===== config.mk =====
export PLATFORM = asap7
export DESIGN_NAME = mul_arbiter
export DESIGN_NICKNAME = d
export VERILOG_FILES = /design/src/rtl/mul_arbiter.sv
export SDC_FILE = /design/constraint.sdc
export NUM_CORES = 1
export LEC_CHECK = 0
export ABC_AREA = 1
export BUFFER_PORTS_ARGS = -buffer_cell BUFx2_ASAP7_75t_R
export CORE_ASPECT_RATIO = 2
export CORE_MARGIN = 1
export CORE_UTILIZATION = 46
export CORNER = BC
export CTS_CLUSTER_SIZE = 25
export DETAILED_ROUTE_END_ITERATION = 8
export GPL_TIMING_DRIVEN = 0
export HOLD_SLACK_MARGIN = 3.0
export PLACE_DENSITY = 0.82
export SKIP_LAST_GASP = 1
export SYNTH_ARGS = -nofsm -noshare
export SYNTH_HDL_FRONTEND = slang
export SYNTH_SLANG_ARGS = --single-unit

===== constraint.sdc =====
# times in ps, capacitances in fF
create_clock -name clk -period 430 [get_ports clk]
set_input_delay 86 -clock clk [delete_from_list [all_inputs] [get_ports clk]]
set_output_delay 86 -clock clk [all_outputs]
set_load 1 [all_outputs]

===== src/rtl/mul_arbiter.sv =====
// mul_arbiter: round-robin arbiter that shares one sequential multiplier between two requesters.
// Optional build macro MUL_ARBITER_ZERO_BYPASS_EN answers zero-operand requests without the multiplier.
module mul_arbiter #(
    parameter int NUM_BITS    = 4,
    parameter int MUL_LATENCY = 8
) (
    input  logic                  clk,
    input  logic                  rst,
    input  logic                  req0_valid,
    input  logic                  req1_valid,
    input  logic [NUM_BITS-1:0]   req0_a,
    input  logic [NUM_BITS-1:0]   req0_b,
    input  logic [NUM_BITS-1:0]   req1_a,
    input  logic [NUM_BITS-1:0]   req1_b,
    output logic                  req0_ready,
    output logic                  req1_ready,
    output logic                  rsp_valid,
    output logic                  rsp_id,
    output logic [2*NUM_BITS-1:0] rsp_product,
    output logic                  mul_rst,
    output logic                  mul_start,
    output logic [NUM_BITS-1:0]   mul_multiplier,
    output logic [NUM_BITS-1:0]   mul_multiplicand,
    input  logic [2*NUM_BITS-1:0] mul_product
);

    localparam logic [2:0] IDLE  = 3'd0;
    localparam logic [2:0] CLR   = 3'd1;
    localparam logic [2:0] START = 3'd2;
    localparam logic [2:0] WAIT  = 3'd3;
    localparam logic [2:0] DONE  = 3'd4;

    localparam logic [7:0] LAT_LOAD = MUL_LATENCY[7:0];

    logic [2:0]            state_q, state_d;
    logic                  ptr_q, ptr_d;
    logic                  id_q, id_d;
    logic [7:0]            cnt_q, cnt_d;
    logic [NUM_BITS-1:0]   a_q, a_d;
    logic [NUM_BITS-1:0]   b_q, b_d;
    logic [2*NUM_BITS-1:0] prod_q, prod_d;

    logic                  grant0, grant1;
    logic [NUM_BITS-1:0]   sel_a, sel_b;

    // Ready is gated by rst so no accept strobe can leak out while reset is held.
    always_comb begin
        grant0 = 1'b0;
        grant1 = 1'b0;
        if (state_q == IDLE && !rst) begin
            if (req0_valid && (!req1_valid || !ptr_q)) begin
                grant0 = 1'b1;
            end else if (req1_valid) begin
                grant1 = 1'b1;
            end
        end
    end

    assign sel_a = grant1 ? req1_a : req0_a;
    assign sel_b = grant1 ? req1_b : req0_b;

    always_comb begin
        state_d = state_q;
        ptr_d   = ptr_q;
        id_d    = id_q;
        cnt_d   = cnt_q;
        a_d     = a_q;
        b_d     = b_q;
        prod_d  = prod_q;
        case (state_q)
            IDLE: begin
                if (grant0 || grant1) begin
                    a_d  = sel_a;
                    b_d  = sel_b;
                    id_d = grant1;
`ifdef MUL_ARBITER_ZERO_BYPASS_EN
                    if (sel_a == '0 || sel_b == '0) begin
                        prod_d  = '0;
                        state_d = DONE;
                    end else begin
                        state_d = CLR;
                    end
`else
                    state_d = CLR;
`endif
                end
            end
            CLR: begin
                state_d = START;
            end
            START: begin
                cnt_d   = LAT_LOAD;
                state_d = WAIT;
            end
            WAIT: begin
                cnt_d = cnt_q - 8'd1;
                if (cnt_q == 8'd1) begin
                    prod_d  = mul_product;
                    state_d = DONE;
                end
            end
            DONE: begin
                ptr_d   = ~ptr_q;
                state_d = IDLE;
            end
            default: begin
                state_d = IDLE;
            end
        endcase
    end

    always_ff @(posedge clk or posedge rst) begin
        if (rst) begin
            state_q <= IDLE;
            ptr_q   <= 1'b0;
            id_q    <= 1'b0;
            cnt_q   <= 8'd0;
            a_q     <= '0;
            b_q     <= '0;
            prod_q  <= '0;
        end else begin
            state_q <= state_d;
            ptr_q   <= ptr_d;
            id_q    <= id_d;
            cnt_q   <= cnt_d;
            a_q     <= a_d;
            b_q     <= b_d;
            prod_q  <= prod_d;
        end
    end

    assign req0_ready       = grant0;
    assign req1_ready       = grant1;
    assign mul_rst          = (state_q == CLR);
    assign mul_start        = (state_q == START);
    assign rsp_valid        = (state_q == DONE);
    assign rsp_id           = id_q;
    assign rsp_product      = prod_q;
    assign mul_multiplier   = a_q;
    assign mul_multiplicand = b_q;

endmodule


* After elaboration in Yosys (flattened, before gate mapping)
Index checks and enable logic that the tools add are counted.
Word-level totals: register bits 29, input port bits 28, output and inout port bits 22, logic and storage cells 39
Operators by class: $add $sub $neg 1, eq/ne operators 7, mux-type cells 11, bitwise operators 1, reductions and logical operators 12
Operators by type and width (count):
- 8-bit one-hot mux with 2 select lines | 1
- 3-bit one-hot mux with 4 select lines | 1
- 8-bit by 1-bit equality test with 1-bit output (second input constant) | 1
- 4-bit 2-to-1 mux | 2
- 8-bit by 1-bit subtractor with 8-bit output (second input constant) | 1
- 3-bit by 2-bit equality test with 1-bit output (second input constant) | 2
- 3-bit 2-to-1 mux | 2
- 2-bit AND reduction | 3
- 1-bit 2-to-1 mux | 5
- 3-bit by 1-bit equality test with 1-bit output (second input constant) | 1
- 3-bit equality test (second input constant) | 1
- 1-bit zero test | 3
- 3-bit zero test | 1
- 1-bit logical AND | 2
- 1-bit logical OR | 2
- 2-bit by 1-bit inequality test with 1-bit output (second input constant) | 1
- 2-bit inequality test (second input constant) | 1
- 2-bit nonzero test | 1
- 1-bit inverter | 1

* Depth between registers and ports, before layout
Gate-level depths: netlist (run 1).
depth after elaboration 8, depth in mapped cells 7, depth with buffers taken out 7

* Worst setup path before layout (run 1)
OpenSTA, ideal clock, no wires.
kind input to output, start input port rst, end output port req1_ready, arrival 143.9 ps, slack 200.1 ps, stages 3, buffers on the path 2, cell sequence BUFx2 NOR3x1 BUFx3
Between the ends: longest elaborated chain between the ends 3
Ends and longest elaborated chain:
- from (decl) | RTL line 8 | input logic rst,
- 1-bit zero test (no source line)
- 1-bit logical AND | RTL line 50 | if (state_q == IDLE && !rst) begin
- 1-bit 2-to-1 mux | RTL line 50
- to (decl) | RTL line 16 | output logic req1_ready,
Every way passes these cells.

* Worst setup path after layout (run 1)
start register state_q[1], end output port req1_ready
Between the ends: longest elaborated chain between the ends 3
Ends and longest elaborated chain:
- from (decl) | RTL line 35 | logic [2:0] state_q, state_d;
- from (signal assigned) | RTL line 122 | state_q <= state_d;
- 3-bit zero test | RTL line 50
- 1-bit logical AND | RTL line 50
- 1-bit 2-to-1 mux | RTL line 50
Every way passes these cells.

==> metrics.txt, run 1 <==
# TYPE chip_impl_metric gauge
chip_impl_metric{name="period_minus_slack",unit="ps"} 285.4
chip_impl_metric{name="gp_congestion",unit=""} 0.4934
chip_impl_info{name="largest_family_of_logic_cells_by_synthesized_area",value="simple AND/OR/NAND/NOR gates"} 1
chip_impl_info{name="critPathLaunchType",value="flip-flop"} 1
chip_impl_metric{name="power_per_cell_area",unit="nW/µm²"} 18560
chip_impl_metric{name="timing.final.crit_share",unit="%"} 66.38
chip_impl_metric{name="via_count",unit=""} 1682
chip_impl_metric{name="synth-simple-area-share",unit="%"} 27.69
chip_impl_metric{name="detailedPlacementHpwl",unit="µm"} 348.5
chip_impl_metric{name="maximum_number_of_pins_on_one_net_before_global_route_repair",unit=""} 30
chip_impl_metric{name="timing.setup.tns",unit="ps"} 0
chip_impl_metric{name="antenna_diode_instance_count",unit=""} 0
chip_impl_metric{name="tightest_slew",unit="ps"} 177.4
chip_impl_metric{name="synth-seq-cells",unit=""} 29
chip_impl_metric{name="worst-path-max-fanout",unit=""} 10
chip_impl_metric{name="timing.final.setup_violations",unit=""} 0
chip_impl_metric{name="drt_pass_1_iters",unit=""} 2
chip_impl_info{name="rsz0062_at_grt",value="no"} 1
chip_impl_metric{name="syn_area",unit="µm²"} 24.64
chip_impl_metric{name="power.switching_fraction",unit="%"} 41.56
chip_impl_metric{name="total_power",unit="µW"} 603.0
chip_impl_metric{name="multiInputGateArea",unit="µm²"} 11.80
chip_impl_metric{name="power.combinational.fraction",unit="%"} 51.4
chip_impl_info{name="most-common-layout-cells",value="BUFx2_ASAP7_75t_R, NOR2x1_ASAP7_75t_R, INVx1_ASAP7_75t_R"} 1
chip_impl_metric{name="timing.critical_path.arrival",unit="ps"} 199
chip_impl_metric{name="cts_htree_levels",unit=""} 2
chip_impl_metric{name="postSynthAreaPerCell",unit="µm²"} 0.1400
chip_impl_metric{name="max_freq",unit="MHz"} 3504
chip_impl_metric{name="fin_nets",unit=""} 287
chip_impl_metric{name="detail_route.vias_per_cell",unit=""} 5.006
chip_impl_metric{name="area_growth_syn_to_layout",unit="%"} 31.84
chip_impl_metric{name="cts_hold_buffers",unit=""} 0
chip_impl_metric{name="clkSinkCount",unit=""} 29
chip_impl_metric{name="seqPwrFrac",unit="%"} 34.6
chip_impl_metric{name="insertion_delay",unit="ps"} 37
chip_impl_metric{name="cts_resized",unit=""} 0
chip_impl_metric{name="cts.clk_slew.worst_paths",unit="ps"} 21
chip_impl_metric{name="sequential_share_of_the_synthesized_area",unit="%"} 44.62
chip_impl_metric{name="globalRouteOverflowTotal",unit=""} 0
chip_impl_metric{name="floorplan.die_area",unit="µm²"} 88.61
chip_impl_metric{name="timing_hold_violations_final",unit=""} 0
chip_impl_metric{name="port-buffer-count",unit=""} 48
chip_impl_info{name="timing.hold.worst.class",value="flip-flop to flip-flop"} 1
chip_impl_metric{name="drv_cap",unit=""} 0
chip_impl_info{name="cts_tree",value="built"} 1
chip_impl_metric{name="post_synth_fa_ha_maj_area_fraction",unit="%"} 0
chip_impl_metric{name="area.sequential",unit="µm²"} 10.99
chip_impl_metric{name="vias_in_the_first_global_route",unit=""} 1745
chip_impl_metric{name="core_region_area",unit="µm²"} 52.63
chip_impl_info{name="cts.root.buffer_cell",value="BUFx2_ASAP7_75t_R"} 1
chip_impl_metric{name="clock_tree.buffer_depth",unit=""} 2
chip_impl_metric{name="chipHeight",unit="µm"} 12.35
chip_impl_metric{name="initial_core_util",unit="%"} 46.81
chip_impl_info{name="path_class",value="flip-flop to output port"} 1
chip_impl_metric{name="irDropWorstVdd",unit="mV"} 6.882
chip_impl_metric{name="p_int",unit="µW"} 352.4
chip_impl_metric{name="grt_use_total",unit="%"} 6.456
chip_impl_metric{name="boundaryPins",unit=""} 50
chip_impl_metric{name="yosys_warnings",unit=""} 1
chip_impl_metric{name="clock-skew-final",unit="ps"} 3.416
chip_impl_metric{name="m3RoutedLength",unit="µm"} 222
chip_impl_metric{name="wl",unit="µm"} 430
chip_impl_metric{name="timing_max_transition_violations_final",unit=""} 0
chip_impl_metric{name="final_routed_wire_length_divided_by_cell_count",unit="µm"} 1.280
chip_impl_metric{name="post_route_cells_drive_above_1_share",unit="%"} 30.00
chip_impl_metric{name="synth.lib_cells_used.distinct",unit=""} 24
chip_impl_metric{name="synth_xor_area_share",unit="%"} 1.302
chip_impl_metric{name="antenna_violating_nets_post_route",unit=""} 0
chip_impl_metric{name="dr.first_iter.drc_count",unit=""} 13
chip_impl_metric{name="m2_length",unit="µm"} 145
chip_impl_metric{name="routed_wl_m4",unit="µm"} 32
chip_impl_info{name="most_frequent_standard_cell_in_the_layout_excluding_fill_and_tap_cells",value="BUFx2_ASAP7_75t_R"} 1
chip_impl_info{name="status",value="completed"} 1
chip_impl_metric{name="total_cts_buffers",unit=""} 5
chip_impl_metric{name="power.net_switching",unit="µW"} 250.6
chip_impl_metric{name="post-route-drc-count",unit=""} 0
chip_impl_metric{name="num-fill-cells",unit=""} 309
chip_impl_metric{name="remaining_max_slew_budget_at_the_tightest_pin",unit="%"} 44.56
chip_impl_metric{name="leak",unit="µW"} 0.01475
chip_impl_metric{name="grt_pass1_wl",unit="µm"} 725
chip_impl_metric{name="num_rows",unit=""} 38
chip_impl_metric{name="synth_compound_gate_area_share",unit="%"} 18.88
chip_impl_metric{name="cp.required",unit="ps"} 344
chip_impl_metric{name="die-width",unit="µm"} 7.175
chip_impl_metric{name="postCtsSetupRepairBufs",unit=""} 0
chip_impl_info{name="crit_path_end_kind",value="output port"} 1
chip_impl_metric{name="synthesis.instances",unit=""} 176
chip_impl_metric{name="p_clk_share",unit="%"} 14.0
chip_impl_metric{name="r2r_slack",unit="ps"} 245
-- cell usage after synthesis (all sizes together) --
cell type   n  share of area [%]
OR2         1               0.71
DFFASRHQN  29                 45
AOI22       1               0.59
OAI21      15                7.1
AND3        3                1.1
NOR3        2                1.3
BUF         3                1.0
INV        34                6.3
XOR2        2                1.3
AO22        1               0.53
AO21        6                2.1
AOI21      18                8.5
TIEHI       1               0.18
NOR2       34                 13
NAND2      18                7.3
AND2        5                2.0
NAND3       3                2.5
-- path summary, 6_finish.rpt --
kind / start / end / cells past startpoint
max in group asynchronous: rst / rsp_product[7] / 2
min: cnt_q[4] / cnt_q[4] / 1
max reg2reg: cnt_q[0] / rsp_product[7] / 7
min reg2reg: cnt_q[4] / cnt_q[4] / 1
max: state_q[1] / req1_ready / 4
min in group asynchronous: rst / mul_multiplier[0] / 2
-- power groups by stage --
stage / logic, µW / registers [µW] / clock network (µW)
detailed placement: 311 / 212 / 0
global route: 326 / 211 / 89.5
CTS: 313 / 209 / 85.7
finish: 310 / 209 / 84.6
floorplan: 246 / 208 / 0
global placement: 307 / 211 / 0
-- state kept, by name, indices dropped and copies added, names as in the netlist --
name and count:
state_q 3, rsp_product 8, mul_multiplier 4, mul_multiplicand 4
cnt_q 8, rsp_id 1, ptr_q 1
-- logic make-up after synthesis --
logic type | Yosys count
other | 1
AOI/OAI and AO/OA | 41
DFF | 29
xor gates and xnor gates | 2
and+or+nand+nor | 66
buffers and inverters | 37
-- layout make-up --
| type | count | area share (%) |
|---|---|---|
| buffer | 3 | 0.7630 |
| timing repair buffer | 48 | 10.77 |
| tie | 29 | 3.905 |
| clock buffer | 8 | 2.783 |
| tap | 76 | 6.822 |
| multi-input combinational | 109 | 36.31 |
| sequential | 29 | 33.84 |
| inverter | 34 | 4.803 |
-- through the flow --
step           cell area (µm²)  utilization, %  hold WS (ps)  instances  worst slack [ps]
2_1_floorplan            25.86               -         40.86        204             200.1
3_3_place_gp             31.58           60.00         42.21        328             158.9
3_5_place_dp             31.58           60.00         42.63        328             157.5
4_1_cts                  32.48           61.72         42.75        336             143.0
5_1_grt                  32.48           61.72         44.32        336             135.4
6_report                 32.48           61.72         42.33        336             144.6
-- routing by layer --
| metal | vias up | GRT usage [%] | share of wire [%] |
|---|---|---|---|
| M3 | 83 | 13.31 | 52 |
| M2 | 889 | 11.91 | 34 |
| M5 | 0 | 3.543 | 6.7 |
| M6 | 0 | 0 | 0 |
| M4 | 34 | 2.920 | 7.4 |
| M1 | 676 | - | - |
| M7 | - | 0 | 0 |
-- critical path, cell delays in order (launching register included) --
cell	delay (ps)
DFFASRHQNx1_ASAP7_75t_R	66
NAND3x2_ASAP7_75t_R	28
NOR3x1_ASAP7_75t_R	20
BUFx3_ASAP7_75t_R	27
BUFx2_ASAP7_75t_R	19
Power figures use the tool's default switching activity.
==> run 2: changes to the inputs <==
- ABC_AREA: 1 -> 0
- PLACE_DENSITY: 0.82 -> 0.85
- clock period: 430 -> 252 ps (I/O delays scaled with it)
==> run 2 against run 1 <==
Compared with the run above:
- die area is 5.8% lower
- synthesized cell count is 14% lower
- worst hold slack worse by 16 ps
- sequential share of layout area is 1.9 points higher
- setup slack worse by 140 ps
- critical endpoint unchanged
- largest cell class is now registers
==> metrics.txt, run 2 <==
# TYPE chip_impl_metric gauge
chip_impl_metric{name="timing_max_transition_violations_final",unit=""} 0
chip_impl_metric{name="timing.final.setup_violations",unit=""} 0
chip_impl_info{name="netlist_top_cells_area",value="DFFASRHQNx1_ASAP7_75t_R, AOI21x1_ASAP7_75t_R, NAND2x1_ASAP7_75t_R, AOI22x1_ASAP7_75t_R, INVx1_ASAP7_75t_R"} 1
chip_impl_metric{name="fin_nets",unit=""} 265
chip_impl_metric{name="leak",unit="µW"} 0.01540
chip_impl_metric{name="vias_in_the_first_global_route",unit=""} 1699
chip_impl_metric{name="gp_congestion",unit=""} 0.5014
chip_impl_metric{name="clock_tree.buffer_depth",unit=""} 2
chip_impl_metric{name="post_route_cells_drive_above_1_share",unit="%"} 39.50
chip_impl_metric{name="m2_length",unit="µm"} 130
chip_impl_metric{name="sequential_share_of_the_synthesized_area",unit="%"} 48.15
chip_impl_metric{name="cts_htree_levels",unit=""} 2
chip_impl_metric{name="die-width",unit="µm"} 6.981
chip_impl_metric{name="wl",unit="µm"} 429
chip_impl_metric{name="total_cts_buffers",unit=""} 5
chip_impl_info{name="rsz0062_at_grt",value="no"} 1
chip_impl_metric{name="maximum_number_of_pins_on_one_net_before_global_route_repair",unit=""} 31
chip_impl_metric{name="antenna_diode_instance_count",unit=""} 0
chip_impl_metric{name="core_region_area",unit="µm²"} 47.76
chip_impl_metric{name="power.net_switching",unit="µW"} 292.5
chip_impl_metric{name="synth-seq-cells",unit=""} 29
chip_impl_metric{name="grt_use_total",unit="%"} 6.778
chip_impl_info{name="ys_top_cells_by_count",value="DFFASRHQNx1_ASAP7_75t_R, INVx1_ASAP7_75t_R, NAND2x1_ASAP7_75t_R"} 1
chip_impl_metric{name="power_per_cell_area",unit="nW/µm²"} 28780
chip_impl_metric{name="post-route-drc-count",unit=""} 0
chip_impl_info{name="cts_tree",value="built"} 1
chip_impl_metric{name="chipHeight",unit="µm"} 11.96
chip_impl_metric{name="detailedPlace.worstSlack",unit="ps"} -16.96
chip_impl_metric{name="clkSinkCount",unit=""} 29
chip_impl_metric{name="initial_core_util",unit="%"} 47.80
chip_impl_info{name="most-common-layout-cells",value="BUFx2_ASAP7_75t_R, DFFASRHQNx1_ASAP7_75t_R, TIEHIx1_ASAP7_75t_R"} 1
chip_impl_info{name="crit_path_end_kind",value="output port"} 1
chip_impl_metric{name="postSynthAreaPerCell",unit="µm²"} 0.1502
chip_impl_info{name="most_frequent_standard_cell_in_the_layout_excluding_fill_and_tap_cells",value="BUFx2_ASAP7_75t_R"} 1
chip_impl_metric{name="power.combinational.fraction",unit="%"} 44.7
chip_impl_metric{name="cts.clk_slew.worst_paths",unit="ps"} 20
chip_impl_metric{name="drv_cap",unit=""} 0
chip_impl_metric{name="tightest_slew",unit="ps"} 93.97
chip_impl_info{name="postSynth.topFlopCell",value="DFFASRHQNx1_ASAP7_75t_R"} 1
chip_impl_metric{name="clock-skew-final",unit="ps"} 2.934
chip_impl_metric{name="boundaryPins",unit=""} 50
chip_impl_metric{name="p_int",unit="µW"} 593.2
chip_impl_metric{name="floorplan.die_area",unit="µm²"} 83.51
chip_impl_metric{name="port-buffer-count",unit=""} 49
chip_impl_info{name="path_class",value="flip-flop to output port"} 1
chip_impl_metric{name="synthDominantCellAreaShare",unit="%"} 48.15
chip_impl_metric{name="area_growth_syn_to_layout",unit="%"} 34.80
chip_impl_metric{name="insertion_delay",unit="ps"} 36
chip_impl_metric{name="dr.first_iter.drc_count",unit=""} 10
chip_impl_metric{name="final_routed_wire_length_divided_by_cell_count",unit="µm"} 1.384
chip_impl_metric{name="detail_route.vias_per_cell",unit=""} 5.232
chip_impl_metric{name="routed_wl_m4",unit="µm"} 29
chip_impl_metric{name="grt_pass1_wl",unit="µm"} 726
chip_impl_info{name="cts.root.buffer_cell",value="BUFx2_ASAP7_75t_R"} 1
chip_impl_metric{name="num_rows",unit=""} 36
chip_impl_metric{name="synth_async_sr_flop_share",unit="%"} 100.0
chip_impl_metric{name="total_power",unit="µW"} 885.7
chip_impl_metric{name="timing.final.crit_share",unit="%"} 96.28
chip_impl_metric{name="max_freq",unit="MHz"} 4122
chip_impl_info{name="yosysMostFrequentCell",value="DFFASRHQNx1_ASAP7_75t_R"} 1
chip_impl_metric{name="yosys_warnings",unit=""} 1
chip_impl_metric{name="power.switching_fraction",unit="%"} 33.02
chip_impl_metric{name="timing_hold_violations_final",unit=""} 0
chip_impl_metric{name="globalRouteOverflowTotal",unit=""} 0
chip_impl_metric{name="antenna_violating_nets_post_route",unit=""} 0
chip_impl_metric{name="setup_slack",unit="ps"} 9.375
chip_impl_metric{name="synthesis.instances",unit=""} 152
chip_impl_metric{name="m3RoutedLength",unit="µm"} 228
chip_impl_info{name="timing.hold.worst.class",value="primary input to flip-flop"} 1
chip_impl_metric{name="via_count",unit=""} 1622
chip_impl_metric{name="detailedPlacementHpwl",unit="µm"} 348.1
chip_impl_info{name="status",value="completed"} 1
chip_impl_metric{name="worst-path-max-fanout",unit=""} 10
chip_impl_metric{name="cts_hold_buffers",unit=""} 0
chip_impl_info{name="cell_accounting_for_the_most_synthesized_area",value="DFFASRHQNx1_ASAP7_75t_R"} 1
chip_impl_metric{name="irDropWorstVdd",unit="mV"} 10.60
chip_impl_metric{name="timing.critical_path.arrival",unit="ps"} 192
chip_impl_metric{name="period_minus_slack",unit="ps"} 242.6
chip_impl_metric{name="p_clk_share",unit="%"} 16.6
chip_impl_metric{name="synth.lib_cells_used.distinct",unit=""} 30
chip_impl_metric{name="cp.required",unit="ps"} 202
chip_impl_metric{name="syn_area",unit="µm²"} 22.83
chip_impl_info{name="critPathLaunchType",value="flip-flop"} 1
chip_impl_metric{name="remaining_max_slew_budget_at_the_tightest_pin",unit="%"} 70.64
chip_impl_metric{name="drt_pass_1_iters",unit=""} 3
chip_impl_metric{name="seqPwrFrac",unit="%"} 38.7
==> run 2: cell types whose count changed in the layout (fill, tap and decap cells not counted), moves of 5 or more <==
cell	before	now
AOI22x1_ASAP7_75t_R	1	8
AOI21x1_ASAP7_75t_R	18	11
NOR2x1_ASAP7_75t_R	31	2
OA21x2_ASAP7_75t_R	0	10
AO21x1_ASAP7_75t_R	6	11
OAI21x1_ASAP7_75t_R	15	2
INVx1_ASAP7_75t_R	31	24
==> run 2: layout make-up <==
type,count,area (µm²)
Multi-Input combinational cell,87,9.564
Sequential cell,29,10.99
Tie cell,29,1.268
Clock buffer,8,0.9477
Fill cell,266,16.99
Timing Repair Buffer,50,3.660
Inverter,28,1.341
Tap cell,72,2.100
Buffer,7,0.9040
==> run 2: worst paths after layout <==
check | cells after the start | endpoint | slack, ps | from
worst min register to register | 1 | mul_multiplicand[2] | 38 | mul_multiplicand[2]
worst max register to register | 5 | rsp_product[7] | 72 | cnt_q[3]
min in group asynchronous | 2 | rsp_id | 33 | rst
max in group asynchronous | 2 | rsp_product[5] | 196 | rst
worst max-delay path | 6 | req1_ready | 9 | state_q[0]
worst min-delay path | 2 | rsp_product[0] | 26 | mul_product[0]
==> run 2: cells by family (layout without fill, tap and decap cells) <==
family	count (synthesis)	in the layout	synth area share [%]
XOR/XNOR	3	3	2.107
other	1	29	0.1916
buffers and inverters	35	93	9.770
flip-flops	29	29	48.15
AO/OA/AOI/OAI	45	45	22.22
AND/OR/NAND/NOR	39	39	17.56
==> run 2: per-stage QoR <==
stage	area (µm²)	setup TNS, ps	cells	hold slack, ps	utilization, %
3_3_place_gp	29.73	-15.94	301	37.85	62.24
5_1_grt	30.78	0	310	23.99	64.44
6_report	30.78	0	310	26.12	64.44
3_5_place_dp	29.73	-16.96	301	38.39	62.24
2_1_floorplan	24.06	0	180	36.98	-
4_1_cts	30.78	0	310	24.95	64.44
==> run 2: what timing repair did <==
| action | CTS | global route |
|---|---|---|
| endpoints found under the setup margin | 2 | 0 |
| setup buffers | 1 | 0 |
| gates resized for setup | 1 | 0 |
==> run 2: routing by layer <==
layer | vias to the layer above | share of wire (%) | track usage [%]
M1 | 642 | - | -
M2 | 874 | 30 | 11.27
M3 | 74 | 53 | 15.01
M4 | 32 | 6.8 | 2.223
M5 | 0 | 9.6 | 4.543
M6 | 0 | 0 | 0
M7 | - | 0 | 0
==> run 2: power groups by stage <==
stage	Combinational (µW)	Sequential, µW	Clock [µW]
finish	395	343	147
global route	416	347	154
CTS	397	343	149
detailed placement	394	351	0
global placement	389	349	0
floorplan	301	344	0
==> run 2: worst max-delay path, stage by stage, from the launching register on <==
cell and delay (ps):
DFFASRHQNx1_ASAP7_75t_R 42, BUFx3_ASAP7_75t_R 19, NAND2x1_ASAP7_75t_R 9, OR5x1_ASAP7_75t_R 35, BUFx6f_ASAP7_75t_R 20, INVx6_ASAP7_75t_R 12
BUFx2_ASAP7_75t_R 16
==> run 3: changes to the inputs <==
- BUFFER_PORTS_ARGS: -buffer_cell BUFx2_ASAP7_75t_R -> -buffer_cell BUFx4_ASAP7_75t_R
- CORE_MARGIN: 1 -> default
==> run 3 against run 2 <==
Compared with the run above:
- critical path depth stayed put
- non-clock buffer count is 2 higher
- via count up 0.55%
- register-to-register slack hardly changed
- total power is 4.8% higher
- setup slack improved by 3.3 ps
- core utilization up 3.4 points
- worst hold slack improved by 4.3 ps
==> metrics.txt, run 3 (synthesized netlist as in run 2, its figures left out) <==
# TYPE chip_impl_metric gauge
chip_impl_info{name="status",value="completed"} 1
chip_impl_metric{name="clock-skew-final",unit="ps"} 3.301
chip_impl_metric{name="maximum_number_of_pins_on_one_net_before_global_route_repair",unit=""} 31
chip_impl_metric{name="remaining_max_slew_budget_at_the_tightest_pin",unit="%"} 70.49
chip_impl_info{name="crit_path_end_kind",value="output port"} 1
chip_impl_metric{name="clock_tree.buffer_depth",unit=""} 2
chip_impl_metric{name="detailedPlace.worstSlack",unit="ps"} -26.31
chip_impl_metric{name="post-route-drc-count",unit=""} 0
chip_impl_metric{name="dr.first_iter.drc_count",unit=""} 19
chip_impl_metric{name="worst-path-max-fanout",unit=""} 9
chip_impl_info{name="most_frequent_standard_cell_in_the_layout_excluding_fill_and_tap_cells",value="BUFx4_ASAP7_75t_R"} 1
chip_impl_metric{name="globalRouteOverflowTotal",unit=""} 0
chip_impl_metric{name="initial_core_util",unit="%"} 47.80
chip_impl_metric{name="via_count",unit=""} 1631
chip_impl_metric{name="total_power",unit="µW"} 927.8
chip_impl_metric{name="cts_htree_levels",unit=""} 2
chip_impl_info{name="most-common-layout-cells",value="BUFx4_ASAP7_75t_R, DFFASRHQNx1_ASAP7_75t_R, TIEHIx1_ASAP7_75t_R"} 1
chip_impl_metric{name="detailedPlacementHpwl",unit="µm"} 351.5
chip_impl_metric{name="irDropWorstVdd",unit="mV"} 8.954
chip_impl_metric{name="clkSinkCount",unit=""} 29
chip_impl_metric{name="period_minus_slack",unit="ps"} 239.3
chip_impl_info{name="path_class",value="flip-flop to output port"} 1
chip_impl_info{name="timing.hold.worst.class",value="primary input to flip-flop"} 1
chip_impl_metric{name="port-buffer-count",unit=""} 49
chip_impl_metric{name="core_region_area",unit="µm²"} 47.76
chip_impl_metric{name="floorplan.die_area",unit="µm²"} 83.51
chip_impl_metric{name="antenna_violating_nets_post_route",unit=""} 0
chip_impl_metric{name="final_routed_wire_length_divided_by_cell_count",unit="µm"} 1.420
chip_impl_metric{name="chipHeight",unit="µm"} 11.96
chip_impl_metric{name="boundaryPins",unit=""} 50
chip_impl_metric{name="timing.final.crit_share",unit="%"} 94.96
chip_impl_metric{name="insertion_delay",unit="ps"} 37
chip_impl_metric{name="fin_nets",unit=""} 267
chip_impl_metric{name="antenna_diode_instance_count",unit=""} 0
chip_impl_metric{name="timing_max_transition_violations_final",unit=""} 0
chip_impl_metric{name="num_rows",unit=""} 36
chip_impl_metric{name="cts.clk_slew.worst_paths",unit="ps"} 21
chip_impl_metric{name="wl",unit="µm"} 443
chip_impl_metric{name="timing.critical_path.arrival",unit="ps"} 189
chip_impl_metric{name="gp_congestion",unit=""} 0.4965
chip_impl_metric{name="drv_cap",unit=""} 0
chip_impl_metric{name="fin_util",unit="%"} 67.80
chip_impl_metric{name="timing.setup.tns",unit="ps"} 0
chip_impl_metric{name="hold_ws",unit="ps"} 30.41
chip_impl_metric{name="grt_pass1_wl",unit="µm"} 732
chip_impl_info{name="rsz0062_at_grt",value="no"} 1
chip_impl_metric{name="setup_slack",unit="ps"} 12.69
chip_impl_metric{name="tightest_slew",unit="ps"} 94.44
chip_impl_metric{name="leak",unit="µW"} 0.01745
chip_impl_metric{name="grt_use_total",unit="%"} 6.955
chip_impl_metric{name="drt_pass_1_iters",unit=""} 2
chip_impl_metric{name="detail_route.vias_per_cell",unit=""} 5.228
chip_impl_info{name="cts_tree",value="built"} 1
chip_impl_metric{name="cts_hold_buffers",unit=""} 0
chip_impl_metric{name="cp.required",unit="ps"} 202
chip_impl_metric{name="total_cts_buffers",unit=""} 5
chip_impl_metric{name="r2r_slack",unit="ps"} 73
chip_impl_info{name="cts.root.buffer_cell",value="BUFx2_ASAP7_75t_R"} 1
chip_impl_metric{name="timing.final.setup_violations",unit=""} 0
chip_impl_metric{name="timing_hold_violations_final",unit=""} 0
chip_impl_metric{name="vias_in_the_first_global_route",unit=""} 1681
chip_impl_metric{name="die-width",unit="µm"} 6.981
chip_impl_metric{name="max_freq",unit="MHz"} 4179
chip_impl_metric{name="post_route_cells_drive_above_1_share",unit="%"} 40.00
chip_impl_metric{name="power_per_cell_area",unit="nW/µm²"} 28650
chip_impl_metric{name="area_growth_syn_to_layout",unit="%"} 41.83
chip_impl_info{name="critPathLaunchType",value="flip-flop"} 1
run 3: what timing repair did:
item	in CTS	in global routing
endpoints found under the hold margin	0	0
gates resized for setup	1	0
setup buffers	1	2
endpoints found under the setup margin	2	1
run 3: final cells by class:
type	instances	area (µm²)
buffer	7	0.9040
inverter	28	1.341
multi-input combinational	87	9.564
timing repair buffer	52	5.263
sequential	29	10.99
tie	29	1.268
fill	266	15.38
tap	72	2.100
clock buffer	8	0.9477
run 3: path summary, 6_finish.rpt:
check	start	endpoint	cells past startpoint
min reg2reg	rsp_id	rsp_id	1
max reg2reg	cnt_q[3]	rsp_product[7]	5
min in group asynchronous	rst	state_q[1]	2
min	mul_product[1]	rsp_product[1]	2
max in group asynchronous	rst	rsp_product[2]	2
max	state_q[0]	req1_ready	6
run 3: power breakdown:
part	switching, µW	internal, µW
registers	56.8	287
clock network	60.2	88.6
logic	177	259
total	294	634
run 3: stage by stage:
step | instances | cell area [µm²]
3_3_place_gp | 301 | 31.16
3_5_place_dp | 301 | 31.16
5_1_grt | 312 | 32.38
4_1_cts | 310 | 32.21
2_1_floorplan | 180 | 24.06
6_report | 312 | 32.38
run 3: routing by layer:
| layer | GRT usage [%] | wire, µm | vias to the layer above |
|---|---|---|---|
| M7 | 0 | 0 | - |
| M6 | 0 | 0 | 0 |
| M5 | 4.442 | 39 | 0 |
| M4 | 2.767 | 30 | 38 |
| M3 | 15.20 | 239 | 82 |
| M2 | 11.58 | 134 | 865 |
| M1 | - | - | 646 |
run 3: critical path, cell delays in order, from the launching register on:
cell and delay [ps]:
DFFASRHQNx1_ASAP7_75t_R 42, BUFx3_ASAP7_75t_R 19, NAND2x1_ASAP7_75t_R 9, OR5x1_ASAP7_75t_R 36, BUFx6f_ASAP7_75t_R 16, INVx6_ASAP7_75t_R 9
BUFx4_ASAP7_75t_R 19
